<file path="config.mk">
export PLATFORM = ihp-sg13g2
export DESIGN_NAME = button_debounce
export DESIGN_NICKNAME = d
export VERILOG_FILES = /design/src/rtl/button_debounce_pkg.sv /design/src/rtl/sync_2ff.sv /design/src/rtl/button_debounce.sv
export SDC_FILE = /design/constraint.sdc
export NUM_CORES = 1
export LEC_CHECK = 0
export BUFFER_PORTS_ARGS = -buffer_cell sg13g2_buf_2
export CAP_MARGIN = 20
export CORE_ASPECT_RATIO = 0.9
export CORE_MARGIN = 20
export CORE_UTILIZATION = 50
export DETAILED_ROUTE_END_ITERATION = 10
export PLACE_DENSITY = 0.7
export SLEW_MARGIN = 25
export SYNTH_ARGS = -nofsm -noshare
export SYNTH_HDL_FRONTEND = slang
export SYNTH_SLANG_ARGS = --single-unit
</file>
<file path="constraint.sdc">
create_clock -name clk -period 2.4 [get_ports clk]
set_input_delay 0.24 -clock clk [delete_from_list [all_inputs] [get_ports clk]]
set_output_delay 0.24 -clock clk [all_outputs]
set_load 0.02 [all_outputs]
</file>
<file path="src/rtl/button_debounce_pkg.sv">
// Shared state encodings and default qualify window for the switch debouncer and its
// downstream pulse stage.
package button_debounce_pkg;

    typedef enum logic [1:0] {
        S_LOW  = 2'b00,
        S_L2H  = 2'b01,
        S_HIGH = 2'b11,
        S_H2L  = 2'b10
    } db_state_e;

    // 10 ms at 100 MHz
    localparam int unsigned DEBOUNCE_CYCLES_DEF = 1000000;

endpackage

</file>
<file path="src/rtl/sync_2ff.sv">
// Two-flop synchroniser for one asynchronous bit; both flops clear on reset.
// Latency 2 clk edges; no backpressure (free-running).
module sync_2ff (
    input  logic clk,
    input  logic rst_n,
    input  logic d_i,
    output logic q_o
);

    logic s1_q;
    logic s2_q;

    always_ff @(posedge clk or negedge rst_n) begin
        if (!rst_n) begin
            s1_q <= 1'b0;
            s2_q <= 1'b0;
        end else begin
            s1_q <= d_i;
            s2_q <= s1_q;
        end
    end

    assign q_o = s2_q;

endmodule

</file>
<file path="src/rtl/button_debounce.sv">
// Debounces a raw pad switch into a clean level with rise/fall strobes and a saturating press count.
// Latency DEBOUNCE_CYCLES+1 edges from capture to db_level; no backpressure (free-running).
module button_debounce
    import button_debounce_pkg::*;
#(
    parameter int unsigned DEBOUNCE_CYCLES = DEBOUNCE_CYCLES_DEF,
    parameter int unsigned PRESS_CNT_W     = 8
) (
    input  logic                   clk,
    input  logic                   rst_n,
    input  logic                   btn_in,
    input  logic                   cnt_clr,
    output logic                   db_level,
    output logic                   db_rise,
    output logic                   db_fall,
    output logic                   bouncing,
    output logic [PRESS_CNT_W-1:0] press_cnt
);

    localparam int unsigned      CNT_W    = $clog2(DEBOUNCE_CYCLES + 1);
    localparam logic [CNT_W-1:0] CNT_LAST = CNT_W'(DEBOUNCE_CYCLES - 1);

    logic                   s2;
    db_state_e              state_q,    state_d;
    logic [CNT_W-1:0]       cnt_q,      cnt_d;
    logic                   level_q,    level_d;
    logic                   rise_q,     rise_d;
    logic                   fall_q,     fall_d;
    logic                   bouncing_q, bouncing_d;
    logic [PRESS_CNT_W-1:0] press_q,    press_d;

    sync_2ff u_sync (
        .clk   (clk),
        .rst_n (rst_n),
        .d_i   (btn_in),
        .q_o   (s2)
    );

    always_ff @(posedge clk or negedge rst_n) begin
        if (!rst_n) begin
            state_q    <= S_LOW;
            cnt_q      <= '0;
            level_q    <= 1'b0;
            rise_q     <= 1'b0;
            fall_q     <= 1'b0;
            bouncing_q <= 1'b0;
            press_q    <= '0;
        end else begin
            state_q    <= state_d;
            cnt_q      <= cnt_d;
            level_q    <= level_d;
            rise_q     <= rise_d;
            fall_q     <= fall_d;
            bouncing_q <= bouncing_d;
            press_q    <= press_d;
        end
    end

    // cnt counts consecutive samples opposing the stable level; any agreeing sample aborts.
    always_comb begin
        state_d    = state_q;
        cnt_d      = cnt_q;
        level_d    = level_q;
        rise_d     = 1'b0;
        fall_d     = 1'b0;
        bouncing_d = bouncing_q;
        case (state_q)
            S_LOW: begin
                if (s2) begin
                    state_d    = S_L2H;
                    cnt_d      = CNT_W'(1);
                    bouncing_d = 1'b1;
                end
            end
            S_L2H: begin
                if (!s2) begin
                    state_d    = S_LOW;
                    cnt_d      = '0;
                    bouncing_d = 1'b0;
                end else if (cnt_q == CNT_LAST) begin
                    state_d    = S_HIGH;
                    cnt_d      = '0;
                    level_d    = 1'b1;
                    rise_d     = 1'b1;
                    bouncing_d = 1'b0;
                end else begin
                    cnt_d = cnt_q + CNT_W'(1);
                end
            end
            S_HIGH: begin
                if (!s2) begin
                    state_d    = S_H2L;
                    cnt_d      = CNT_W'(1);
                    bouncing_d = 1'b1;
                end
            end
            S_H2L: begin
                if (s2) begin
                    state_d    = S_HIGH;
                    cnt_d      = '0;
                    bouncing_d = 1'b0;
                end else if (cnt_q == CNT_LAST) begin
                    state_d    = S_LOW;
                    cnt_d      = '0;
                    level_d    = 1'b0;
                    fall_d     = 1'b1;
                    bouncing_d = 1'b0;
                end else begin
                    cnt_d = cnt_q + CNT_W'(1);
                end
            end
            default: begin
                state_d    = S_LOW;
                cnt_d      = '0;
                level_d    = 1'b0;
                bouncing_d = 1'b0;
            end
        endcase
    end

    // A clear coinciding with an accepted press still records that press.
    always_comb begin
        press_d = press_q;
        if (cnt_clr) begin
            press_d = rise_d ? PRESS_CNT_W'(1) : '0;
        end else if (rise_d && !(&press_q)) begin
            press_d = press_q + PRESS_CNT_W'(1);
        end
    end

    assign db_level  = level_q;
    assign db_rise   = rise_q;
    assign db_fall   = fall_q;
    assign bouncing  = bouncing_q;
    assign press_cnt = press_q;

endmodule
</file>
Word level (Yosys, flattened, before mapping). Index checks and enable logic that the tools add are counted. Widths: inputs -> output; s select.

Flip-flop bits (word level): 36. Bits in writable memories: 0. Output and inout port bits: 12. Memory bits (read-only): 0. Latch bits: 0. Logic and storage cells: 64. Memories: 0. Bits of input ports: 4.

Multiply operators: 0. Mux-type cells: 32. Shift-type cells: 0. Bitwise operators: 0. Add/sub/neg operators: 2. Div/mod/pow operators: 0. Reduce and logical (&&, ||, !) cells: 9. Equality and inequality tests: 12. Order comparisons: 0.

Operator list (number): $mux 20 (5); $pmux 20 s4 (1); $add 20x1->20 const B (1); $eq 20x20->1 const B (1); $mux 8 (2); $mux 1 (15); $mux 2 (6); $add 8x1->8 const B (1); $ne 2x2->1 const B (4); $pmux 2 s4 (1); $reduce_and 8->1 (1); $reduce_and 5->1 (1); $eq 2x2->1 const B (2); $ne 2x1->1 const B (2); $pmux 1 s4 (1); $reduce_and 4->1 (1); $reduce_bool 2->1 (2); $ne 3x2->1 const B (1); $ne 3x3->1 const B (1); $eq 2x1->1 const B (1); $logic_not 2->1 (1); $pmux 1 s2 (1); $reduce_and 2->1 (1); $logic_and 1x1->1 (1); $logic_not 1->1 (1).

Logic depth before layout (Yosys ltp). Gate-level depths: netlist (run 1).

Depth after elaboration: 7. Mapped depth: 8. Gate-level depth less buffers: 5.

Cells and area by module. From an unflattened synthesis (run 1), not the netlist that was laid out.

Cells, all modules: 212. Area, all modules: 3472.6 µm².

By module, submodules not included: button_debounce (cells an instance 210, instances 1, seq. area each 1665.6 µm², area an instance 3374.6 µm²); sync_2ff (cells an instance 2, instances 1, seq. area each 98.0 µm², area an instance 98.0 µm²).

Worst setup path after synthesis (run 1). No wires, ideal clock.

Path kind: register to register. From: register cnt_q[0]. To: register press_q[4] (netlist: press_cnt[4]). Stages on the path, launching flop included: 8. Clock period less this slack: 1269 ps. Path buffers: 2. Slack: 1131 ps. Data required time: 2282 ps. Arrival time: 1150 ps. Setup time: 118 ps. Cell sequence: dfrbpq_1 -> and4_2 -> and3_1 -> buf_8 -> and4_1 -> buf_8 -> nand4_1 -> mux2_1.

Longest elaborated chain between the ends: 6.

Ends and longest elaborated chain: start: declaration (RTL line button_debounce.sv:25) `logic [CNT_W-1:0] cnt_q, cnt_d;`; start signal: assignment (RTL line button_debounce.sv:50) `cnt_q <= cnt_d;`; $eq 20x20->1 (RTL line button_debounce.sv:80) `end else if (cnt_q == CNT_LAST) begin`; $mux 1 (RTL line button_debounce.sv:80); $mux 1 (RTL line button_debounce.sv:76) `if (!s2) begin`; $mux 1 (RTL line button_debounce.sv:67) `case (state_q)`; $logic_and 1x1->1 (RTL line button_debounce.sv:126) `end else if (rise_d && !(&press_q)) begin`; $reduce_bool 2->1 (no source line); end signal: assignment (RTL line button_debounce.sv:55) `press_q <= press_d;`; end: declaration (RTL line button_debounce.sv:30) `logic [PRESS_CNT_W-1:0] press_q, press_d;`.

No other way between the ends. A chain may end at the register's enable or synchronous reset.

Final worst setup path (run 1).
From: register cnt_q[0]. To: register press_q[0] (netlist: press_cnt[0]).

Longest elaborated chain between the ends: 6. Elaborated cells between the ends (all ways): 8.

Ends and longest elaborated chain: $eq 20x20->1 (*) (RTL line button_debounce.sv:80); $mux 1 (*) (RTL line button_debounce.sv:80); $mux 1 (*) (RTL line button_debounce.sv:76); $mux 1 (*) (RTL line button_debounce.sv:67); net rise_d (RTL line button_debounce.sv:27) `logic rise_q, rise_d;`; $mux 1 or $logic_and 1x1->1 (tied branches) (RTL line button_debounce.sv:125, button_debounce.sv:126); $mux 8 or $reduce_bool 2->1 (tied branches).

Mark *: on every way through the listed nets, which the timed path passes. The rest lies on a longest branch.

==> flow_metrics.env, run 1 <==
export IMPL_rows=20
export IMPL_die_area_mm2=0.0156
export IMPL_total_power_mw=1.15
export IMPL_max_slew_margin_rel_pct=83.4
export IMPL_drc_errors=0
export IMPL_hold_violations=0
export IMPL_path_max_fanout=8
export IMPL_post_cts_resized=0
export IMPL_ctsHoldBuffers=0
export IMPL_min_delay_path_class="in -> reg"
export IMPL_intPower_uw=973
export IMPL_r2r_setup_slack_ns=0.92
export IMPL_drive_gt1_share_pct=11.2
export IMPL_htree_levels=3
export IMPL_r2r_end="press_cnt[0]"
export IMPL_ir_drop_mv=2.14
export IMPL_syn_area_mm2=0.00360
export IMPL_tritoncts="done"
export IMPL_vias=1671
export IMPL_status="finished clean"
export IMPL_worstMarginPinSlew_ns=0.416
export IMPL_p_sw_share_pct=15.6
export IMPL_nWellTaps=0
export IMPL_arrival_ns=1.59
export IMPL_drv_fanout=0
export IMPL_min_period_ns=1.48
export IMPL_hold_depth=1
export IMPL_cts_sinks=36
export IMPL_coreArea_mm2=0.00671
export IMPL_rsz0062_at_grt="false"
export IMPL_pin_count=16
export IMPL_synth_seq_area_share_pct=49.0
export IMPL_grt_overflow=0
export IMPL_p_switching_uw=180
export IMPL_syn_to_final_growth_pct=6.81
export IMPL_firstDrtPassIters=4
export IMPL_nFillCells=363
export IMPL_clockBufferDepth=2
export IMPL_gp_congestion=0.474
export IMPL_cts_buffers=9
export IMPL_grt_total_usage_pct=5.54
export IMPL_endpoint_kind="flip-flop"
export IMPL_clk_latency_ns=0.22
export IMPL_yosysWarnings=1
export IMPL_timing_fmax_ghz=0.675
export IMPL_vias_per_cell=6.66
export IMPL_critPathKind="reg -> reg"
export IMPL_ant_nets=0
export IMPL_r2r_start="cnt_q[0]"
export IMPL_port_buffers=15
export IMPL_synth_seq_cells=36
export IMPL_insertedDiodeCount=0
export IMPL_antenna_found_initial=0
export IMPL_die_w_um=129
export IMPL_min_delay_start="btn_in"
export IMPL_grt_max_degree=9
export IMPL_syn_nets=225
export IMPL_power_density_mw_per_mm2=300
export IMPL_synthCells=221
export IMPL_seq_power_share_pct=71.3
export IMPL_final_cell_mix="dfrbpq_1, o21ai_1, nand2_1, a21oi_1, buf_1"
export IMPL_placed_area_mm2=0.00369
export IMPL_power_leakage_nw=197
export IMPL_combPwrFrac_pct=3.9
export IMPL_timing_final_crit_share_pct=61.7
export IMPL_final_setup_viol_count=0
export IMPL_postLayoutCellArea_mm2=0.00384
export IMPL_dr_first_iter_drc_count=90
export IMPL_min_to="u_sync.s1_q"
export IMPL_worstSetupStartpointType="flip-flop"
export IMPL_fin_skew_ns=0.00404
export IMPL_syn_area_per_cell_um2=16.3
export IMPL_grt_pass1_wl_um=9600
export IMPL_clkPwrFrac_pct=24.8
export IMPL_clkTransAtPathRegs_ns=0.04
export IMPL_grt_pass1_vias=1628
export IMPL_initial_utilization_pct=53.6
export IMPL_final_common_cell="dfrbpq_1"
export IMPL_routedWlPerCell_um=23.5
export IMPL_cts_setup_buffers=0
export IMPL_clockRootBuffer="buf_4"
export IMPL_worstRegToRegCells=5
export IMPL_hpwl_um=4230
export IMPL_die_h_um=120
export IMPL_maxCapViolCount=0
export IMPL_routed_wl_um=5900
export IMPL_synth_distinct_cells=29
export IMPL_critical_path_required_ns=2.51
export IMPL_drv_slew=0
export IMPL_fin_tns_setup_ns=0
export IMPL_final_nets=253
-- critical path, cell delays in order (launching register included) --
cell and delay (ns):
dfrbpq_1 0.25, and4_2 0.23, and3_1 0.21, nand3_1 0.34, nor2_1 0.16, mux2_1 0.18
-- area by class of cell --
class                      instances  area (um2)  area share, %
multi-input combinational        160        1610           42.0
inverter                          11        59.9           1.56
clock buffer                       9         131           3.40
clock inverter                     4        21.8          0.567
timing repair buffer              31         252           6.57
sequential                        36        1760           45.9
-- cell families after synthesis --
group	count (synthesis)	synth area share [%]
AND/OR/NAND/NOR	97	26.1
AO/OA/AOI/OAI	53	14.0
flip-flops	36	49.0
buffers and inverters	25	6.11
multiplexers	7	3.58
XOR/XNOR	3	1.21
-- stage by stage --
step	worst slack [ns]	hold WS (ns)	util [%]	cells
after detailed placement	0.922	0.186	54.9	238
after CTS	0.918	0.0924	57.2	251
after floorplan	1.13	0.184	-	221
after global routing	0.753	0.0827	57.2	251
after global placement	1.00	0.184	54.9	238
final	0.919	0.100	57.2	251
-- worst max path at each step --
stage	from	endpoint	slack [ns]	depth (start not counted)
global placement	cnt_q[6]	press_cnt[0]	1.00	5
finish	cnt_q[0]	press_cnt[0]	0.92	5
global route	cnt_q[0]	press_cnt[0]	0.75	5
floorplan	cnt_q[0]	press_cnt[4]	1.13	7
detailed placement	cnt_q[0]	press_cnt[0]	0.92	5
CTS	cnt_q[0]	press_cnt[0]	0.92	5
-- Yosys cell counts, drive strengths merged --
cell type	instances	share of area, %
dfrbpq	36	49
a22oi	6	1.8
nand3	13	3.3
or3	2	0.71
nand4	9	2.7
o21ai	28	7.1
nor3	10	2.7
mux2	7	3.6
inv	11	1.7
and2	5	1.3
nand2b	4	1.0
and4	7	2.9
nor4	4	1.5
nor2	13	2.6
xnor2	3	1.2
nand2	19	3.8
a21oi	16	4.0
nand3b	3	1.1
and3	3	1.1
a21o	3	1.1
nor2b	4	1.0
or4	1	0.40
buf	14	4.4
-- power groups by stage --
stage	clock network [mW]	logic (mW)	registers, mW
floorplan	0	0.0256	0.832
global placement	0	0.0447	0.831
detailed placement	0	0.0446	0.832
CTS	0.294	0.0449	0.822
global route	0.317	0.0506	0.823
finish	0.287	0.0447	0.823
-- metal layers --
metal | GRT usage, % | up-vias | routed length [um]
Metal1 | - | 875 | -
Metal2 | 13.1 | 773 | 3140
Metal4 | 0.0303 | 0 | 61
Metal5 | 0 | - | 0
Metal3 | 9.39 | 23 | 2700
-- sequential cells by signal, summed over array words and instances (netlist names) --
register / count
bouncing: 1
db_level: 1
u_sync.q_o: 1
u_sync.s1_q: 1
cnt_q: 20
press_cnt: 8
db_rise: 1
state_q: 2
db_fall: 1
No activity file was read; power rests on OpenSTA's default activity.
==> run 2: changes to the inputs <==
--- a/config.mk
+++ b/config.mk
@@ -5,13 +5,14 @@
 export SDC_FILE = /design/constraint.sdc
 export NUM_CORES = 1
 export LEC_CHECK = 0
+export ABC_AREA = 1
 export BUFFER_PORTS_ARGS = -buffer_cell sg13g2_buf_2
 export CAP_MARGIN = 20
 export CORE_ASPECT_RATIO = 0.9
 export CORE_MARGIN = 20
 export CORE_UTILIZATION = 50
 export DETAILED_ROUTE_END_ITERATION = 10
-export PLACE_DENSITY = 0.7
+export PLACE_DENSITY = 0.71
 export SLEW_MARGIN = 25
 export SYNTH_ARGS = -nofsm -noshare
 export SYNTH_HDL_FRONTEND = slang
==> constraint.sdc (replaced) <==
create_clock -name clk -period 1.5 [get_ports clk]
set_input_delay 0.15 -clock clk [delete_from_list [all_inputs] [get_ports clk]]
set_output_delay 0.15 -clock clk [all_outputs]
set_load 0.02 [all_outputs]
==> run 2 against run 1 <==
Net effect:
- setup slack lost 0.83 ns
- critical path type unchanged
- clock-buffer cell count is the same
- global-route usage shrank 0.11 points
- critical path depth grew 8
- routed wire length shrank 8.6%
- synthesized area shrank 8.9%
- final area shrank 2.7%
- clock power grew 59%
==> flow_metrics.env, run 2 <==
export IMPL_status="finished clean"
export IMPL_final_nets=269
export IMPL_yosysWarnings=1
export IMPL_drive_gt1_share_pct=17.6
export IMPL_drv_slew=0
export IMPL_synth_ff_type="dfrbpq_1"
export IMPL_path_max_fanout=4
export IMPL_grt_total_usage_pct=5.43
export IMPL_synthTopCellsByArea="dfrbpq_1, inv_1, nand2_1"
export IMPL_worstSetupStartpointType="flip-flop"
export IMPL_dr_first_iter_drc_count=88
export IMPL_min_period_ns=1.41
export IMPL_routedWlPerCell_um=20.2
export IMPL_final_setup_viol_count=0
export IMPL_synth_simple_area_share_pct=27.8
export IMPL_drc_errors=0
export IMPL_initial_utilization_pct=53.7
export IMPL_grt_max_degree=9
export IMPL_combPwrFrac_pct=11.2
export IMPL_drv_fanout=0
export IMPL_p_sw_share_pct=20.1
export IMPL_synth_seq_cells=36
export IMPL_hold_slack_ns=0.0976
export IMPL_tritoncts="done"
export IMPL_postLayoutCellArea_mm2=0.00374
export IMPL_synth_seq_area_share_pct=53.8
export IMPL_routed_wl_um=5400
export IMPL_ir_drop_mv=6.74
export IMPL_final_cell_mix="inv_1, dfrbpq_1, nand2_1, buf_1, o21ai_1"
export IMPL_syn_nets=224
export IMPL_fin_skew_ns=0.00797
export IMPL_clk_latency_ns=0.23
export IMPL_yosysTopAreaCell="dfrbpq_1"
export IMPL_worstRegToRegCells=13
export IMPL_fin_ws_ns=0.0922
export IMPL_min_delay_path_class="in -> reg"
export IMPL_syn_area_mm2=0.00328
export IMPL_synth_mux_area_share_pct=0
export IMPL_hold_violations=0
export IMPL_r2r_setup_slack_ns=0.09
export IMPL_synth_comb_area_leader="simple AND/OR/NAND/NOR gates"
export IMPL_seq_power_share_pct=67.2
export IMPL_max_slew_margin_rel_pct=88.9
export IMPL_top_register="cnt_q"
export IMPL_vias=1586
export IMPL_synth_distinct_cells=23
export IMPL_timing_fmax_ghz=0.710
export IMPL_grt_pass1_vias=1570
export IMPL_cts_sinks=36
export IMPL_dp_slack_ns=0.0760
export IMPL_arrival_ns=1.53
export IMPL_insertedDiodeCount=0
export IMPL_grt_pass1_wl_um=8970
export IMPL_vias_per_cell=5.94
export IMPL_firstDrtPassIters=4
export IMPL_r2r_start="cnt_q[0]"
export IMPL_timing_final_crit_share_pct=93.9
export IMPL_power_leakage_nw=162
export IMPL_endpoint_kind="flip-flop"
export IMPL_placed_area_mm2=0.00349
export IMPL_synth_xor_area_share_pct=0.443
export IMPL_stdcell_count=267
export IMPL_maxCapViolCount=0
export IMPL_synth_commonest_cells="inv_1, dfrbpq_1, nand2_1"
export IMPL_port_buffers=15
export IMPL_min_delay_start="cnt_clr"
export IMPL_rows=19
export IMPL_htree_levels=3
export IMPL_critical_path_required_ns=1.62
export IMPL_coreArea_mm2=0.00610
export IMPL_p_switching_uw=424
export IMPL_cts_buffers=9
export IMPL_syn_area_per_cell_um2=14.9
export IMPL_ant_nets=0
export IMPL_die_w_um=125
export IMPL_r2r_end="cnt_q[17]"
export IMPL_place_inst=245
export IMPL_power_density_mw_per_mm2=564
export IMPL_synthCells=220
export IMPL_clkTransAtPathRegs_ns=0.04
export IMPL_clockRootBuffer="buf_4"
export IMPL_critPathKind="reg -> reg"
export IMPL_worstMarginPinSlew_ns=0.278
export IMPL_yosysMostFrequentCell="inv_1"
export IMPL_nWellTaps=0
export IMPL_gp_congestion=0.475
export IMPL_die_h_um=117
export IMPL_final_common_cell="inv_1"
export IMPL_pin_count=16
export IMPL_antenna_found_initial=0
export IMPL_crit_start="cnt_q[0]"
export IMPL_synth_compound_area_share_pct=9.97
export IMPL_clkPwrFrac_pct=21.6
export IMPL_largest_reg_flops=20
export IMPL_clockBufferDepth=2
export IMPL_die_area_mm2=0.0146
export IMPL_grt_overflow=0
export IMPL_intPower_mw=1.68
export IMPL_crit_end="cnt_q[17]"
export IMPL_syn_to_final_growth_pct=14.1
export IMPL_hpwl_um=4050
export IMPL_yosysTopAreaCellShare_pct=53.8
run 2: power groups by stage:
stage	combinational (mW)	sequential, mW	clock [mW]
final	0.236	1.42	0.455
after detailed placement	0.232	1.42	0
after global placement	0.224	1.42	0
after floorplan	0.143	1.43	0
after global routing	0.265	1.42	0.503
after CTS	0.233	1.41	0.464
run 2: per-layer routing:
metal	GRT usage, %	vias to the layer above	routed length, um
Metal5	0	-	0
Metal4	0.223	0	149
Metal3	9.16	35	2440
Metal2	12.8	714	2810
Metal1	-	837	-
run 2: cell families (layout without fill, tap and decap cells):
group,Yosys count,after routing
AOI/OAI and AO/OA,35,35
xor gates and xnor gates,1,1
buffers and inverters,46,93
DFF,36,36
and+or+nand+nor,102,102
run 2: area by class of cell:
type | instances | area [um2]
Sequential cell | 36 | 1770
Clock buffer | 9 | 131
Inverter | 42 | 240
Fill cell | 336 | 2360
Clock inverter | 4 | 21.8
Timing Repair Buffer | 38 | 319
Multi-Input combinational cell | 138 | 1260
run 2: through the flow:
| stage | setup TNS [ns] | utilization [%] | total power, mW |
|---|---|---|---|
| floorplan | 0 | - | 1.57 |
| global placement | 0 | 57.1 | 1.65 |
| detailed placement | 0 | 57.1 | 1.65 |
| CTS | 0 | 59.6 | 2.10 |
| global route | -0.0134 | 61.3 | 2.19 |
| finish | 0 | 61.3 | 2.11 |
run 2: what timing repair did:
item                                    CTS  global route
resized for setup                         0             8
endpoints found under the hold margin     0             1
endpoints found under the setup margin    0             8
setup buffers                             0             8
hold buffers                              0             1
run 2: how the worst min path moves through the flow:
stage / to / slack [ns] / cells past startpoint
2_1_floorplan: u_sync.s1_q / 0.18 / 0
3_3_place_gp: u_sync.q_o / 0.19 / 0
3_5_place_dp: u_sync.q_o / 0.18 / 0
4_1_cts: u_sync.s1_q / 0.002 / 1
5_1_grt: press_cnt[7] / 0.09 / 2
6_report: press_cnt[7] / 0.1 / 2
run 2: critical path, cell delays in order (launching register included):
cell and delay [ns]:
dfrbpq_2 0.20, nand2_2 0.07, nor2_2 0.08, buf_1 0.09
nand4_1 0.15, nor3_2 0.11, nand4_1 0.11, buf_4 0.11
inv_2 0.03, nand2_2 0.08, nor3_2 0.10, nand2_1 0.08
nand2b_1 0.05, nor2_1 0.04
==> run 3: changes to the inputs <==
--- a/config.mk
+++ b/config.mk
@@ -13,6 +13,7 @@
 export CORE_UTILIZATION = 50
 export DETAILED_ROUTE_END_ITERATION = 10
 export PLACE_DENSITY = 0.71
+export SETUP_SLACK_MARGIN = 0.1
 export SLEW_MARGIN = 25
 export SYNTH_ARGS = -nofsm -noshare
 export SYNTH_HDL_FRONTEND = slang
==> run 3 against run 2 <==
Net effect:
- flip-flop and latch count unchanged
- critical path type unchanged
- first-iteration DRC count up 10%
- die area unchanged
- via count down 0.63%
- core utilization up 0.24 points
- setup slack worse by 0.0010 ns
- global-route usage about the same
- non-clock buffer count up 3
- combinational power up 2%
- final cell count up 1.1%
- clock skew down 0.0015 ns
- clock power about the same
==> flow_metrics.env, run 3 (synthesis results as in run 2) <==
export IMPL_die_h_um=117
export IMPL_p_sw_share_pct=19.9
export IMPL_nFillCells=331
export IMPL_pin_count=16
export IMPL_clkPwrFrac_pct=21.4
export IMPL_crit_end="cnt_q[15]"
export IMPL_crit_start="cnt_q[0]"
export IMPL_coreArea_mm2=0.00610
export IMPL_r2r_setup_slack_ns=0.09
export IMPL_worstMarginPinSlew_ns=0.282
export IMPL_final_common_cell="inv_1"
export IMPL_ant_nets=0
export IMPL_p_switching_uw=418
export IMPL_intPower_mw=1.69
export IMPL_grt_overflow=0
export IMPL_final_util_pct=61.5
export IMPL_nWellTaps=0
export IMPL_place_inst=245
export IMPL_tritoncts="done"
export IMPL_maxCapViolCount=0
export IMPL_port_buffers=15
export IMPL_drive_gt1_share_pct=17.8
export IMPL_status="finished clean"
export IMPL_die_area_mm2=0.0146
export IMPL_critPathKind="reg -> reg"
export IMPL_grt_pass1_vias=1567
export IMPL_cp_slowest_cell="dfrbpq_2"
export IMPL_grt_total_usage_pct=5.41
export IMPL_clk_latency_ns=0.22
export IMPL_routedWlPerCell_um=20.1
export IMPL_timing_fmax_ghz=0.710
export IMPL_min_delay_path_class="in -> reg"
export IMPL_rsz0062_at_grt="true"
export IMPL_vias_per_cell=5.84
export IMPL_clkTransAtPathRegs_ns=0.04
export IMPL_drc_errors=0
export IMPL_min_period_ns=1.41
export IMPL_endpoint_kind="flip-flop"
export IMPL_seq_power_share_pct=67.1
export IMPL_worstRegToRegCells=13
export IMPL_r2r_start="cnt_q[0]"
export IMPL_initial_utilization_pct=53.7
export IMPL_max_stage_delay_ns=0.20
export IMPL_path_max_fanout=3
export IMPL_hold_violations=0
export IMPL_htree_levels=3
export IMPL_gp_congestion=0.475
export IMPL_largest_reg_flops=20
export IMPL_max_slew_margin_rel_pct=88.8
export IMPL_placed_area_mm2=0.00349
export IMPL_final_nets=272
export IMPL_drv_slew=0
export IMPL_stdcell_count=270
export IMPL_timing_final_crit_share_pct=93.9
export IMPL_critical_path_required_ns=1.59
export IMPL_firstDrtPassIters=4
export IMPL_power_density_mw_per_mm2=561
export IMPL_cts_buffers=9
export IMPL_clockBufferDepth=2
export IMPL_power_leakage_nw=162
export IMPL_vias=1576
export IMPL_dr_first_iter_drc_count=97
export IMPL_min_delay_start="cnt_clr"
export IMPL_total_power_mw=2.11
export IMPL_drt_metal2_wl_um=2860
export IMPL_antenna_found_initial=0
export IMPL_worstSetupStartpointType="flip-flop"
export IMPL_cts_sinks=36
export IMPL_final_setup_viol_count=0
export IMPL_top_register="cnt_q"
export IMPL_fin_skew_ns=0.00644
export IMPL_clockRootBuffer="buf_4"
export IMPL_arrival_ns=1.50
export IMPL_cp_cell_sequence="nand2_2, nor2_2, buf_1, nand4_1, nor3_2, nand4_1, buf_2, inv_2, nand2_2, buf_1, nand2_1, nand3b_1, o21ai_1"
export IMPL_die_w_um=125
export IMPL_combPwrFrac_pct=11.4
export IMPL_fin_tns_setup_ns=0
export IMPL_routed_wl_um=5420
export IMPL_hpwl_um=4050
export IMPL_syn_to_final_growth_pct=14.5
export IMPL_grt_max_degree=9
export IMPL_r2r_end="cnt_q[15]"
export IMPL_drv_fanout=0
export IMPL_insertedDiodeCount=0
export IMPL_grt_pass1_wl_um=8950
export IMPL_dr_wl_metal4_um=144
export IMPL_final_cell_mix="inv_1, dfrbpq_1, nand2_1, buf_1, o21ai_1"
export IMPL_postLayoutCellArea_mm2=0.00375
export IMPL_routed_wl_metal3_um=2410
export IMPL_rows=19
export IMPL_ir_drop_mv=6.72
[run 3: cell types whose count changed in the layout (fill, tap and decap cells not counted)]
cell,change
buf_2,+3
nand2_1,+1
nor2_1,+1
buf_1,+1
nor2_2,-1
dfrbpq_2,+1
dfrbpq_1,-1
buf_4,-1
nand2_2,-1
[run 3: worst min-delay path by stage]
stage | cells past startpoint | slack (ns) | to
after detailed placement | 0 | 0.18 | u_sync.q_o
after floorplan | 0 | 0.18 | u_sync.s1_q
after global routing | 2 | 0.09 | press_cnt[7]
after global placement | 0 | 0.19 | u_sync.q_o
final | 2 | 0.1 | press_cnt[7]
after CTS | 1 | 0.002 | u_sync.s1_q
[run 3: stage by stage]
stage | setup slack [ns] | hold WS, ns
detailed placement | 0.0760 | 0.184
floorplan | 0.176 | 0.182
CTS | 0.103 | 0.00157
global placement | 0.0818 | 0.185
finish | 0.0912 | 0.0997
global route | 0.00238 | 0.0940
[run 3: layout make-up]
type	count	area [um2]	share of cell area, %
inverters	42	240	6.38
multi-input cells	138	1250	33.4
repair buffers	41	339	9.04
clock buffers	9	131	3.48
clock inverters	4	21.8	0.580
flip-flops and latches	36	1770	47.1
[run 3: repair_timing]
action,CTS,global route
gates resized for setup,0,8
setup buffers,2,9
hold endpoints to repair,0,1
pin swaps,3,3
hold buffers,0,1
setup endpoints to repair,5,18
[run 3: layer usage]
layer	share of wire [%]	up-vias	GRT usage (%)
Metal1	-	844	-
Metal2	53	692	13.0
Metal3	45	40	9.02
Metal4	2.7	0	0.159
Metal5	0	-	0
[run 3: power by group through the flow]
stage	logic (mW)	registers, mW	clock network, mW
after global routing	0.272	1.42	0.503
after CTS	0.233	1.41	0.464
final	0.241	1.41	0.452
after floorplan	0.143	1.43	0
after global placement	0.224	1.42	0
after detailed placement	0.232	1.42	0
[run 3: critical path, delay by kind of cell (launching register included)]
kind,cells,cell delay (ns)
AND/OR/NAND/NOR,8,0.70
AO/OA/AOI/OAI,1,0.05
buffers and inverters,4,0.34
flip-flops,1,0.20
